<file path="config.mk">
export PLATFORM = asap7
export DESIGN_NAME = pc_sel_ctrl
export DESIGN_NICKNAME = d
export VERILOG_FILES = /design/src/rtl/pc_sel_ctrl.sv
export SDC_FILE = /design/constraint.sdc
export NUM_CORES = 1
export LEC_CHECK = 0
export ABC_AREA = 1
export BUFFER_PORTS_ARGS = -buffer_cell BUFx2_ASAP7_75t_R
export CAP_MARGIN = 10
export CORE_ASPECT_RATIO = 0.6
export CORE_MARGIN = 1.2
export CORE_UTILIZATION = 28
export CORNER = TC
export CTS_CLUSTER_DIAMETER = 30
export DETAILED_ROUTE_END_ITERATION = 10
export HOLD_SLACK_MARGIN = 12.0
export PLACE_DENSITY = 0.46
export SYNTH_ARGS = -nofsm -noshare
export SYNTH_HDL_FRONTEND = slang
export SYNTH_SLANG_ARGS = --single-unit
</file>
<file path="constraint.sdc">
# times in ps, capacitances in fF
create_clock -name clk -period 375 [get_ports clk]
set_input_delay 93.75 -clock clk [delete_from_list [all_inputs] [get_ports clk]]
set_output_delay 93.75 -clock clk [all_outputs]
set_load 1 [all_outputs]
</file>
<file path="src/rtl/pc_sel_ctrl.sv">
// pc_sel_ctrl: PC-select controller between the decoder and the PC mux.
// Arbitrates prioritised redirect sources against the decoder's default
// select, holds a redirect until instruction memory accepts it, then opens
// a fixed-length fetch flush window. Counts accepted redirects (saturating).
module pc_sel_ctrl #(
    parameter int unsigned SEL_W     = 2,
    parameter int unsigned NSRC      = 3,
    parameter int unsigned FLUSH_CYC = 2,
    parameter int unsigned CNT_W     = 16
) (
    input  logic                    clk,
    input  logic                    rst_n,
    input  logic [SEL_W-1:0]        dec_sel,
    input  logic [NSRC-1:0]         redir_req,
    input  logic [NSRC*SEL_W-1:0]   redir_sel,
    input  logic                    imem_ready,
    output logic [SEL_W-1:0]        pc_sel,
    output logic [NSRC-1:0]         redir_ack,
    output logic                    flush,
    output logic                    busy,
    output logic [CNT_W-1:0]        redir_count
);

    localparam int unsigned IDX_W  = (NSRC > 1) ? $clog2(NSRC) : 1;
    localparam int unsigned FCNT_W = (FLUSH_CYC > 0) ? $clog2(FLUSH_CYC + 1) : 1;
    localparam logic [FCNT_W-1:0] FCNT_LOAD = FCNT_W'(FLUSH_CYC);
    localparam bit HAS_FLUSH = (FLUSH_CYC != 0);

    typedef enum logic [1:0] {
        ST_IDLE  = 2'd0,
        ST_PEND  = 2'd1,
        ST_FLUSH = 2'd2
    } state_e;

    state_e             st_q, st_d;
    logic [IDX_W-1:0]   pend_idx_q, pend_idx_d;
    logic [SEL_W-1:0]   pend_sel_q, pend_sel_d;
    logic [FCNT_W-1:0]  fcnt_q, fcnt_d;
    logic [CNT_W-1:0]   redir_count_q;

    logic [SEL_W-1:0]   src_sel [NSRC];
    logic               req_any;
    logic [IDX_W-1:0]   win_idx;
    logic               sel_vld;
    logic [IDX_W-1:0]   sel_idx;
    logic [SEL_W-1:0]   sel_code;
    logic               accept;

    for (genvar g = 0; g < NSRC; g++) begin : g_src
        assign src_sel[g] = redir_sel[g*SEL_W +: SEL_W];
    end

    // Priority pick: lowest-index active request wins.
    always_comb begin
        req_any = |redir_req;
        win_idx = '0;
        for (int unsigned i = NSRC; i > 0; i--) begin
            if (redir_req[i-1]) begin
                win_idx = IDX_W'(i - 1);
            end
        end
    end

    // Next-state, select and acknowledge decode.
    // A single "selected source" (sel_idx/sel_code) is resolved per state,
    // then shared accept/latch handling applies to IDLE, PEND and FLUSH alike.
    always_comb begin
        st_d       = st_q;
        pend_idx_d = pend_idx_q;
        pend_sel_d = pend_sel_q;
        fcnt_d     = fcnt_q;
        pc_sel     = dec_sel;
        redir_ack  = '0;
        accept     = 1'b0;
        sel_vld    = 1'b0;
        sel_idx    = win_idx;
        sel_code   = src_sel[win_idx];

        unique case (st_q)
            ST_IDLE: begin
                sel_vld = req_any;
            end
            ST_PEND: begin
                sel_vld = 1'b1;
                if (!(req_any && (win_idx < pend_idx_q))) begin
                    sel_idx  = pend_idx_q;
                    sel_code = pend_sel_q;
                end
            end
            ST_FLUSH: begin
                sel_vld  = redir_req[0];
                sel_idx  = '0;
                sel_code = src_sel[0];
            end
            default: begin
                st_d = ST_IDLE;
            end
        endcase

        if (sel_vld) begin
            pc_sel = sel_code;
            if (imem_ready) begin
                redir_ack[sel_idx] = 1'b1;
                accept             = 1'b1;
                if (HAS_FLUSH) begin
                    st_d   = ST_FLUSH;
                    fcnt_d = FCNT_LOAD;
                end else begin
                    st_d = ST_IDLE;
                end
            end else begin
                st_d       = ST_PEND;
                pend_idx_d = sel_idx;
                pend_sel_d = sel_code;
            end
        end else if (st_q == ST_FLUSH) begin
            fcnt_d = fcnt_q - FCNT_W'(1);
            if (fcnt_q <= FCNT_W'(1)) begin
                st_d = ST_IDLE;
            end
        end
    end

    // State, latch and flush-counter registers.
    always_ff @(posedge clk or negedge rst_n) begin
        if (!rst_n) begin
            st_q       <= ST_IDLE;
            pend_idx_q <= '0;
            pend_sel_q <= '0;
            fcnt_q     <= '0;
        end else begin
            st_q       <= st_d;
            pend_idx_q <= pend_idx_d;
            pend_sel_q <= pend_sel_d;
            fcnt_q     <= fcnt_d;
        end
    end

    // Saturating count of accepted redirects.
    always_ff @(posedge clk or negedge rst_n) begin
        if (!rst_n) begin
            redir_count_q <= '0;
        end else if (accept && (redir_count_q != '1)) begin
            redir_count_q <= redir_count_q + CNT_W'(1);
        end
    end

    assign flush       = (st_q == ST_FLUSH);
    assign busy        = (st_q != ST_IDLE);
    assign redir_count = redir_count_q;

endmodule

</file>
==> impl_results.md, run 1 <==
* DRC violation count after routing at 0
* Total negative slack at -64.6 ps
* Antenna fix cells at 0
* Worst slew margin at 63.0%
* Mapped Cells at 199
* Post-synthesis instance area at 25.8 um2
* Htree depth at 1
* Vias in the first global route at 1776
* Drt wl/cell at between 1.5 and 2 um
* RD Place Congestion at roughly 0.55
* Drt initial violations at 42
* Power density over cell area at 9540 nW/um2
* Syn_area_per_cell at around 0.13 um2
* RSZ-0062 raised after global routing: true
* IO buf count at 36
* Inst Count DP at 324
* Reg power frac at 33.1%
* Clock power frac at 14.8%
* Post-Layout Cell Count at between 300 and 400
* Routed vias/inst at 5.52
* Worst-Margin Slew at around 120 ps
* Crit. End Element: primary output
* Crit path launch type: register
* WL final at 522 um
* Hpwl dp at 423 um
* First-pass GRT wire length at between 800 and 900 um
* Failing checks: negative setup slack
* Switch Pwr at 127 uW
* Status: finished, violations left
* Via count at 1866
* Post-layout util at 37.5%
* Req. time, crit path at 281 ps
* Hold Vio Cnt, Final at 0
* Later-pin clock latency in the skew report at 54 ps
* Logic pwr share at 52.1%
* First-pass detailed-route iteration total at 2
* Die H at 9.84 um
* Die footprint at approximately 150 um2
* Power, Total at 321 uW
* GR Overflow Total at 0
* Final period utilization at 104%
* Hold_buf cts at 0
* Synth cell types at 28
* Setup Skew at approximately 2.6 ps
* Syn. warnings at 1
* Inserted Clock Buffers at 3
* Row count at 27
* Worst min path class: in -> async
* Synth Register Bits at 24
* Max Cap Viol at 0
* Initial Util at 28.8%
* Final setup fails at 5
* VDD IR max at 2.54 mV
* CP max FO at 4
* Sequential area share after synthesis at 35.2%
* Total clock sinks at 24
* Clock root buffer master: BUFx4
* Worst-path clk slew at around 26 ps
* Crit Path Category: reg -> out
* Antenna Violating Nets Remaining at 0
* GRT Util Overall at 4.69%
* Ports at 37
* Core area at 89.8 um2
* CTS tree: done
* Maximum clock frequency at around 2600 MHz
* Die span in x at 14.8 um
* Pre-CTS setup slack at 0.702 ps
* Post-synth top area share at 35.2%
* Int Pwr at 194 uW
* Share of layout cells above drive strength 1 at 35.2%
* Clock Path Buffers at 2
* Top cells by area, synth: DFFASRHQNx1 (35%), NAND2x1 (10%), NOR2x1 (10%)
* Largest net degree at the start of global routing at 25
* Slew Limit Fails at 0
* Final setup margin at -14.8 ps
* Cell taking the most area after synthesis: DFFASRHQNx1
* LEAKAGE at 0.0251 uW
* Switching Share at 39.6%
* Final nets at 299
* Crit path time final at between 300 and 400 ps
* Area growth, synth to finish at 30.3%
* Crit path DAT at 296 ps
==> power by group through the flow <==
stage          clock network [uW]  logic, uW  registers (uW)
6_report                     47.4        167             106
5_1_grt                      50.7        178             108
4_1_cts                      48.6        170             107
3_5_place_dp                    0        153             109
3_3_place_gp                    0        153             109
2_1_floorplan                   0        111             109
==> routing by layer <==
metal | wire length (um) | vias to the layer above | GRT usage [%]
M4 | 38 | 24 | 2.29
M1 | - | 761 | -
M6 | 0 | 0 | 0
M5 | 17 | 0 | 0.860
M7 | 0 | - | 0
M3 | 211 | 62 | 7.61
M2 | 255 | 1019 | 12.3
==> sequential cells by signal, indices dropped and copies added, names as in the netlist <==
register	cells
redir_count	16
fcnt_q	2
pend_sel_q	2
pend_idx_q	2
st_q	2
==> critical path, cell delays in order, from the launching register on <==
cell	delay, ps
DFFASRHQNx1	82
NOR2x1	29
BUFx3	26
NOR2x2	11
NOR2x1	10
OA22x2	33
BUFx3	22
NOR2x1	10
BUFx3	18
==> cells in the mapped netlist <==
cell type / instances
OR3x1: 2
NOR2x1: 30
AO21x1: 5
OA22x2: 1
TIEHIx1: 1
NAND2x1: 30
INVx2: 3
NAND3x1: 2
NOR3x1: 2
INVx1: 31
XOR2x2: 10
AOI21x1: 11
AOI211x1: 1
XOR2x1: 1
NOR2x2: 4
AND4x1: 1
AND3x1: 6
DFFASRHQNx1: 24
AND2x2: 6
NAND2x2: 4
OA21x2: 3
AO32x1: 1
OAI21x1: 14
NAND3x2: 1
INVx4: 1
OAI22x1: 2
BUFx2: 1
XNOR2x2: 1
==> layout make-up <==
cell class,instances,area [um2]
Inverter,35,1.63
Timing Repair Buffer,59,4.71
Fill cell,494,56.1
Tap cell,54,1.57
Sequential cell,24,9.10
Multi-Input combinational cell,138,15.1
Clock buffer,4,0.481
Tie cell,24,1.05
==> cell usage in the layout, fill, tap and decap left out, types with 6 or more instances in the layout <==
cell,count
DFFASRHQNx1,24
OAI21x1,14
BUFx3,28
INVx1,30
BUFx2,31
AOI21x1,11
AND2x2,6
TIEHIx1,24
NAND2x1,29
NOR2x1,29
AND3x1,6
XOR2x2,10
==> cell families (layout without fill, tap and decap cells) <==
family,Yosys count,count (layout),synth area share (%)
simple gates,88,88,33.6
compound gates,38,38,17.0
buf+inv,36,98,6.55
flops,24,24,35.2
xor+xnor,12,12,7.51
other cells,1,24,0.169
==> worst paths after layout <==
| check | startpoint | endpoint | slack (ps) | depth (start not counted) |
|---|---|---|---|---|
| worst max-delay path | st_q[0] | redir_ack[1] | -15 | 8 |
| worst min-delay path | rst_n | redir_count[13] | 48 | 1 |
| worst max register to register | redir_count[1] | redir_count[10] | 65 | 8 |
| worst min register to register | fcnt_q[1] | fcnt_q[1] | 64 | 1 |
| max in group asynchronous | rst_n | fcnt_q[0] | 295 | 1 |
| min in group clk | fcnt_q[1] | fcnt_q[1] | 64 | 1 |
==> through the flow <==
| stage | hold WS, ps | instance area [um2] |
|---|---|---|
| 2_1_floorplan | 61.5 | 26.8 |
| 3_3_place_gp | 65.8 | 32.1 |
| 3_5_place_dp | 66.2 | 32.1 |
| 4_1_cts | 53.1 | 33.7 |
| 5_1_grt | 54.4 | 33.7 |
| 6_report | 48.3 | 33.7 |
==> repair_timing <==
item,CTS,global route
endpoints found under the setup margin,5,5
pin swaps,6,4
setup buffers,10,0
resized for setup,8,0
Note: power is estimated with default switching activity, not from simulation.
==> inputs of run 2 (changes only) <==
--- a/config.mk
+++ b/config.mk
@@ -12,6 +12,7 @@
 export CORE_MARGIN = 1.2
 export CORE_UTILIZATION = 28
 export CORNER = TC
+export CTS_BUF_LIST = BUFx16f_ASAP7_75t_R
 export CTS_CLUSTER_DIAMETER = 30
 export DETAILED_ROUTE_END_ITERATION = 10
 export HOLD_SLACK_MARGIN = 12.0
==> run 2 against run 1 <==
Effect of this change:
- first-iteration DRC count is 19% lower
- the flow now finishes without violations
- largest cell class unchanged
- highest routed layer unchanged
- wire length increased by 0.57%
- cell area is 1.4% higher
- global-route usage about the same
- combinational power barely moved
- count of clock-buffer cells in the layout decreased by 1
- largest power group unchanged
==> impl_results.md, run 2 (synthesis gave the netlist of run 1 again) <==
* Hold Vio Cnt, Final at 0 (unchanged)
* CP max-delay cell: DFFASRHQNx1 (unchanged)
* Htree depth at 1 (unchanged)
* Die footprint at 146 um2 (unchanged)
* Worst-Margin Slew at 119 ps (about the same)
* Share of layout cells above drive strength 1 at 35.7% (was 35.2%)
* Die H at 9.84 um (unchanged)
* Cell mode on critical path: NOR2x1
* Total negative slack at 0 ps (was -64.6 ps)
* VDD IR max at 2.91 mV (was 2.54 mV)
* Final setup margin at 4.84 ps (was -14.8 ps)
* LEAKAGE at 0.0260 uW (was 0.0251 uW)
* Req. time, crit path at 281 ps (about the same)
* Clock power frac at 23.8% (was 14.8%)
* Routed vias/inst at 5.52 (about the same)
* Switching Share at 36.9% (was 39.6%)
* Antenna Violating Nets Remaining at 0 (unchanged)
* Max Cap Viol at 0 (unchanged)
* Worst-path clk slew at 12 ps (was 26 ps)
* Crit path buffers/inverters at 1 (was 3)
* Antenna fix cells at 0 (unchanged)
* Clock root buffer master: BUFx16f (was BUFx4)
* Core area at 89.8 um2 (unchanged)
* Max reg flops at 16 (unchanged)
* Slew Limit Fails at 0 (unchanged)
* Setup Skew at 2.02 ps (was 2.60 ps)
* Area growth, synth to finish at 32.1% (was 30.3%)
* Total clock sinks at 24 (unchanged)
* Clock Path Buffers at 2 (unchanged)
* Worst slew margin at 62.8% (was 63.0%)
* Pre-CTS setup slack at 0.702 ps (unchanged)
* Crit path launch type: register (unchanged)
* Crit-path cells: NOR2x1 -> OA21x2 -> OAI21x1 -> NAND2x1 -> NOR2x1 -> NOR2x1 -> AOI21x1 -> BUFx3 (was NOR2x1 -> BUFx3 -> NOR2x2 -> NOR2x1 -> OA22x2 -> BUFx3 -> NOR2x1 -> BUFx3)
* RSZ-0062 raised after global routing: true (unchanged)
* Inserted Clock Buffers at 3 (unchanged)
* Largest net degree at the start of global routing at 25 (unchanged)
* Maximum clock frequency at 2700 MHz (was 2570 MHz)
* Power density over cell area at 10500 nW/um2 (was 9540 nW/um2)
* Crit path DAT at 276 ps (was 296 ps)
* Status: finished clean (was finished, violations left)
* Worst min path class: reg -> reg (was in -> async)
* Ports at 37 (unchanged)
* Layout fillers at 481 (was 494)
* Die span in x at 14.8 um (unchanged)
* Reg power frac at 29.9% (was 33.1%)
* Final period utilization at 98.7% (was 104%)
* Seq. cell area at 9.10 um2 (unchanged)
* Switch Pwr at 132 uW (was 127 uW)
* Final nets at 298 (was 299)
* Int Pwr at 226 uW (was 194 uW)
* Multi-input logic area at 15.1 um2 (unchanged)
* Initial Util at 28.8% (unchanged)
* Logic pwr share at 46.3% (was 52.1%)
* Commonest cells after routing, fill and taps aside: BUFx2 (32), NAND2x1 (29), NOR2x1 (29) (was BUFx2 (31), INVx1 (30), NAND2x1 (29), NOR2x1 (29), BUFx3 (28))
* IO buf count at 36 (unchanged)
* Slowest stage delay, CP at 78 ps (was 82 ps)
* Drt wl/cell at 1.56 um (was 1.54 um)
* Later-pin clock latency in the skew report at 38 ps (was 54 ps)
* Crit Path Category: reg -> out (unchanged)
* First-pass detailed-route iteration total at 2 (unchanged)
* Via count at 1859 (was 1866)
* RD Place Congestion at 0.552 (unchanged)
* Final setup fails at 0 (was 5)
* Vias in the first global route at 1747 (was 1776)
* Crit path max-delay family: simple AND/OR/NAND/NOR gates (was flip-flops)
* Crit path time final at 370 ps (was 390 ps)
* Commonest non-fill, non-tap cell in the layout: BUFx2 (unchanged)
* CTS tree: done (unchanged)
* Crit. End Element: primary output (unchanged)
* DRC violation count after routing at 0 (unchanged)
* Row count at 27 (unchanged)
* GR Overflow Total at 0 (unchanged)
* CP max FO at 4 (unchanged)
* First-pass GRT wire length at 862 um (was 869 um)
* WL final at 525 um (was 522 um)
* GRT Util Overall at 4.73% (was 4.69%)
* Drt initial violations at 34 (was 42)
* Hpwl dp at 423 um (unchanged)
==> run 2: per-stage QoR <==
stage / instance area (um2) / cells / utilization [%] / hold slack (ps) / total power, uW
final: 34.1 / 337 / 38.0 / 64.9 / 358
after global routing: 34.1 / 337 / 38.0 / 67.0 / 375
after CTS: 33.6 / 333 / 37.4 / 66.0 / 354
after detailed placement: 32.1 / 324 / 35.8 / 66.2 / 263
after global placement: 32.1 / 324 / 35.8 / 65.8 / 263
after floorplan: 26.8 / 222 / - / 61.5 / 219
==> run 2: layer usage <==
| metal | wire length, um | part of all wire (%) | vias up | GRT usage, % |
|---|---|---|---|---|
| M7 | 0 | 0 | - | 0 |
| M6 | 0 | 0 | 0 | 0 |
| M5 | 19 | 3.6 | 0 | 1.29 |
| M4 | 38 | 7.2 | 27 | 2.43 |
| M3 | 209 | 40 | 61 | 7.35 |
| M2 | 257 | 49 | 1012 | 12.3 |
| M1 | - | - | 759 | - |
==> run 2: cell type report <==
type / count / area share [%]
Clock buffer: 3 / 2.82
Timing Repair Buffer: 58 / 13.5
Sequential cell: 24 / 26.7
Clock inverter: 1 / 0.171
Inverter: 35 / 4.87
Tap cell: 54 / 4.61
Tie cell: 24 / 3.08
Multi-Input combinational cell: 138 / 44.3
==> run 2: repair_timing <==
| action | CTS | global route |
|---|---|---|
| hold buffers | 0 | 0 |
| setup buffers | 5 | 4 |
| gates resized for setup | 0 | 9 |
| endpoints found under the setup margin | 5 | 5 |
| pin swaps | 2 | 5 |
==> run 2: power groups by stage <==
stage / clock network (uW) / registers, uW / logic (uW)
2_1_floorplan: 0 / 109 / 111
6_report: 85.3 / 107 / 166
3_5_place_dp: 0 / 109 / 153
3_3_place_gp: 0 / 109 / 153
5_1_grt: 89.2 / 109 / 176
4_1_cts: 86.9 / 108 / 160
==> run 2: worst paths after layout <==
path | from | end | slack [ps] | cells after the start
min in group asynchronous | rst_n | redir_count[13] | 69 | 1
min | fcnt_q[1] | fcnt_q[1] | 65 | 1
max in group asynchronous | rst_n | redir_count[10] | 275 | 1
min reg2reg | fcnt_q[1] | fcnt_q[1] | 65 | 1
max reg2reg | redir_count[1] | redir_count[4] | 67 | 8
max | st_q[0] | pc_sel[0] | 5 | 8
==> run 2: worst register-to-register path, stage delays in order, from the launching register on <==
cell and delay (ps):
DFFASRHQNx1 68, NOR2x1 29, NAND2x2 28, NOR2x1 32, NAND3x1 34, NOR2x1 22
AOI21x1 42, NAND2x1 19, NAND2x1 15
==> inputs of run 3 (changes only) <==
--- a/config.mk
+++ b/config.mk
@@ -10,13 +10,13 @@
 export CAP_MARGIN = 10
 export CORE_ASPECT_RATIO = 0.6
 export CORE_MARGIN = 1.2
-export CORE_UTILIZATION = 28
+export CORE_UTILIZATION = 56
 export CORNER = TC
 export CTS_BUF_LIST = BUFx16f_ASAP7_75t_R
 export CTS_CLUSTER_DIAMETER = 30
 export DETAILED_ROUTE_END_ITERATION = 10
 export HOLD_SLACK_MARGIN = 12.0
-export PLACE_DENSITY = 0.46
+export PLACE_DENSITY = 0.79
 export SYNTH_ARGS = -nofsm -noshare
 export SYNTH_HDL_FRONTEND = slang
 export SYNTH_SLANG_ARGS = --single-unit
==> run 3 against run 2 <==
Effect of this change:
- clock skew rose by 0.30 ps
- first-iteration DRC count fell by 5.9%
- fmax fell by 0.11%
- non-clock buffer count fell by 7
- core utilization rose by 40 points
- register-to-register slack got worse by 18 ps
- wire length fell by 4.8%
- combinational power fell by 5%
- power fell by 1.4%
- setup slack got worse by 0.39 ps
- sequential share of layout area rose by 0.89 points
- critical path type unchanged
- largest power group unchanged
==> impl_results.md, run 3 (synthesis gave the netlist of run 1 again) <==
* Worst min path class: reg -> reg (unchanged)
* Clock Path Buffers at 2 (unchanged)
* Crit Path Category: reg -> out (unchanged)
* LEAKAGE at 0.0252 uW (was 0.0260 uW)
* CTS tree: done (unchanged)
* First-pass GRT wire length at 809 um (was 862 um)
* CP max FO at 4 (unchanged)
* Hold_buf cts at 0 (unchanged)
* Worst-path clk slew at 12 ps (about the same)
* Crit path launch type: register (unchanged)
* Core area at 42.3 um2 (was 89.8 um2)
* Clock root buffer master: BUFx16f (unchanged)
* WL final at 500 um (was 525 um)
* Req. time, crit path at 281 ps (about the same)
* Slowest stage delay, CP at 78 ps (about the same)
* Max reg flops at 16 (unchanged)
* Pre-CTS setup slack at 0.357 ps (was 0.702 ps)
* Via count at 1909 (was 1859)
* Inserted Clock Buffers at 3 (unchanged)
* Maximum clock frequency at 2700 MHz (about the same)
* Worst-Margin Slew at 106 ps (was 119 ps)
* GRT M2 Usage at 18.5% (was 12.3%)
* Vias in the first global route at 1762 (was 1747)
* Post-route design area at 33.0 um2 (was 34.1 um2)
* Total clock sinks at 24 (unchanged)
* Cell count along the critical path at 8 (unchanged)
* Power, Total at 353 uW (was 358 uW)
* CP max-delay cell: DFFASRHQNx1 (unchanged)
* VDD IR max at 5.14 mV (was 2.91 mV)
* Crit-path cells: NOR2x1 -> BUFx3 -> AND2x2 -> NOR2x1 -> OA22x2 -> NAND2x2 -> NOR2x1 -> BUFx2 (was NOR2x1 -> OA21x2 -> OAI21x1 -> NAND2x1 -> NOR2x1 -> NOR2x1 -> AOI21x1 -> BUFx3)
* Largest net degree at the start of global routing at 25 (unchanged)
* Dpl cell area at 31.1 um2 (was 32.1 um2)
* Final period utilization at 98.8% (was 98.7%)
* Final setup fails at 0 (unchanged)
* Hold Vio Cnt, Final at 0 (unchanged)
* Drt wl/cell at 1.60 um (was 1.56 um)
* IO buf count at 36 (unchanged)
* DRC violation count after routing at 0 (unchanged)
* First-pass detailed-route iteration total at 2 (unchanged)
* Die span in x at 11.2 um (was 14.8 um)
* Die H at 7.66 um (was 9.84 um)
* Antenna Violating Nets Remaining at 0 (unchanged)
* Crit path time final at 371 ps (was 370 ps)
* Drt initial violations at 32 (was 34)
* Worst slew margin at 66.8% (was 62.8%)
* Routed vias/inst at 6.12 (was 5.52)
* Ports at 37 (unchanged)
* Crit path buffers/inverters at 2 (was 1)
* Crit path DAT at 277 ps (was 276 ps)
* GRT Util Overall at 7.35% (was 4.73%)
* Status: finished clean (unchanged)
* Die footprint at 85.6 um2 (was 146 um2)
* Final setup margin at 4.45 ps (was 4.84 ps)
* GR Overflow Total at 0 (unchanged)
* Min-Delay Path Depth at 1 (unchanged)
* Setup Skew at 2.32 ps (was 2.02 ps)
* Commonest cells after routing, fill and taps aside: BUFx2 (35), NOR2x1 (30), NAND2x1 (29) (was BUFx2 (32), NAND2x1 (29), NOR2x1 (29))
* Row count at 18 (was 27)
* Share of layout cells above drive strength 1 at 33.7% (was 35.7%)
* Crit path max-delay family: simple AND/OR/NAND/NOR gates (unchanged)
* Commonest non-fill, non-tap cell in the layout: BUFx2 (unchanged)
* Hpwl dp at 390 um (was 423 um)
* Antenna fix cells at 0 (unchanged)
* Max Cap Viol at 0 (unchanged)
* Inst Count DP at 300 (was 324)
* Global-route M4 utilization at 2.69% (was 2.43%)
* Later-pin clock latency in the skew report at 38 ps (about the same)
* Cell mode on critical path: NOR2x1 (unchanged)
* Power density over cell area at 10700 nW/um2 (was 10500 nW/um2)
* Area growth, synth to finish at 27.8% (was 32.1%)
* Slew Limit Fails at 0 (unchanged)
* GRT busiest layer: M2 (unchanged)
* Initial Util at 61.1% (was 28.8%)
* Hold_ws at 64.7 ps (was 64.9 ps)
* Final nets at 291 (was 298)
* Htree depth at 1 (unchanged)
* RD Place Congestion at 0.587 (was 0.552)
* Post-Layout Cell Count at 312 (was 337)
* M3 global-route usage at 13.1% (was 7.35%)
* Crit. End Element: primary output (unchanged)
* R2R depth at 8 (unchanged)
==> run 3: cell type report <==
class / count / area [um2]
multi-input cells: 138 / 15.1
fillers: 199 / 9.23
flip-flops and latches: 24 / 9.10
repair buffers: 51 / 4.07
inverters: 35 / 1.66
well taps: 36 / 1.05
tie cells: 24 / 1.05
clock buffers: 3 / 0.962
clock inverters: 1 / 0.0729
==> run 3: stage by stage <==
stage / util, % / setup TNS (ps)
after floorplan: - / 0
after global placement: 73.6 / 0
after detailed placement: 73.6 / 0
after CTS: 76.9 / 0
after global routing: 78.2 / -8.96
final: 78.2 / 0
==> run 3: path summary, 6_finish.rpt <==
kind	to	slack, ps	startpoint
max in group asynchronous	redir_count[2]	280	rst_n
setup / recovery	redir_ack[2]	4	st_q[0]
min in group asynchronous	redir_count[14]	73	rst_n
setup reg to reg	redir_count[10]	49	redir_count[0]
hold / removal	fcnt_q[1]	65	fcnt_q[1]
hold reg to reg	fcnt_q[1]	65	fcnt_q[1]
==> run 3: power by group <==
group | switching (uW) | internal (uW)
clock network | 29.4 | 56.6
logic | 82.3 | 75.5
registers | 20.8 | 88.7
==> run 3: repair_timing <==
| item | 4_1_cts | 5_1_grt |
|---|---|---|
| pin swaps | 1 | 6 |
| setup buffers | 3 | 5 |
| endpoints found under the setup margin | 5 | 5 |
| gates resized for setup | 1 | 4 |
==> run 3: per-layer routing <==
| metal | wire, um | share of wire, % |
|---|---|---|
| M6 | 0 | 0 |
| M3 | 212 | 42 |
| M5 | 19 | 3.8 |
| M4 | 62 | 12 |
| M7 | 0 | 0 |
| M2 | 206 | 41 |
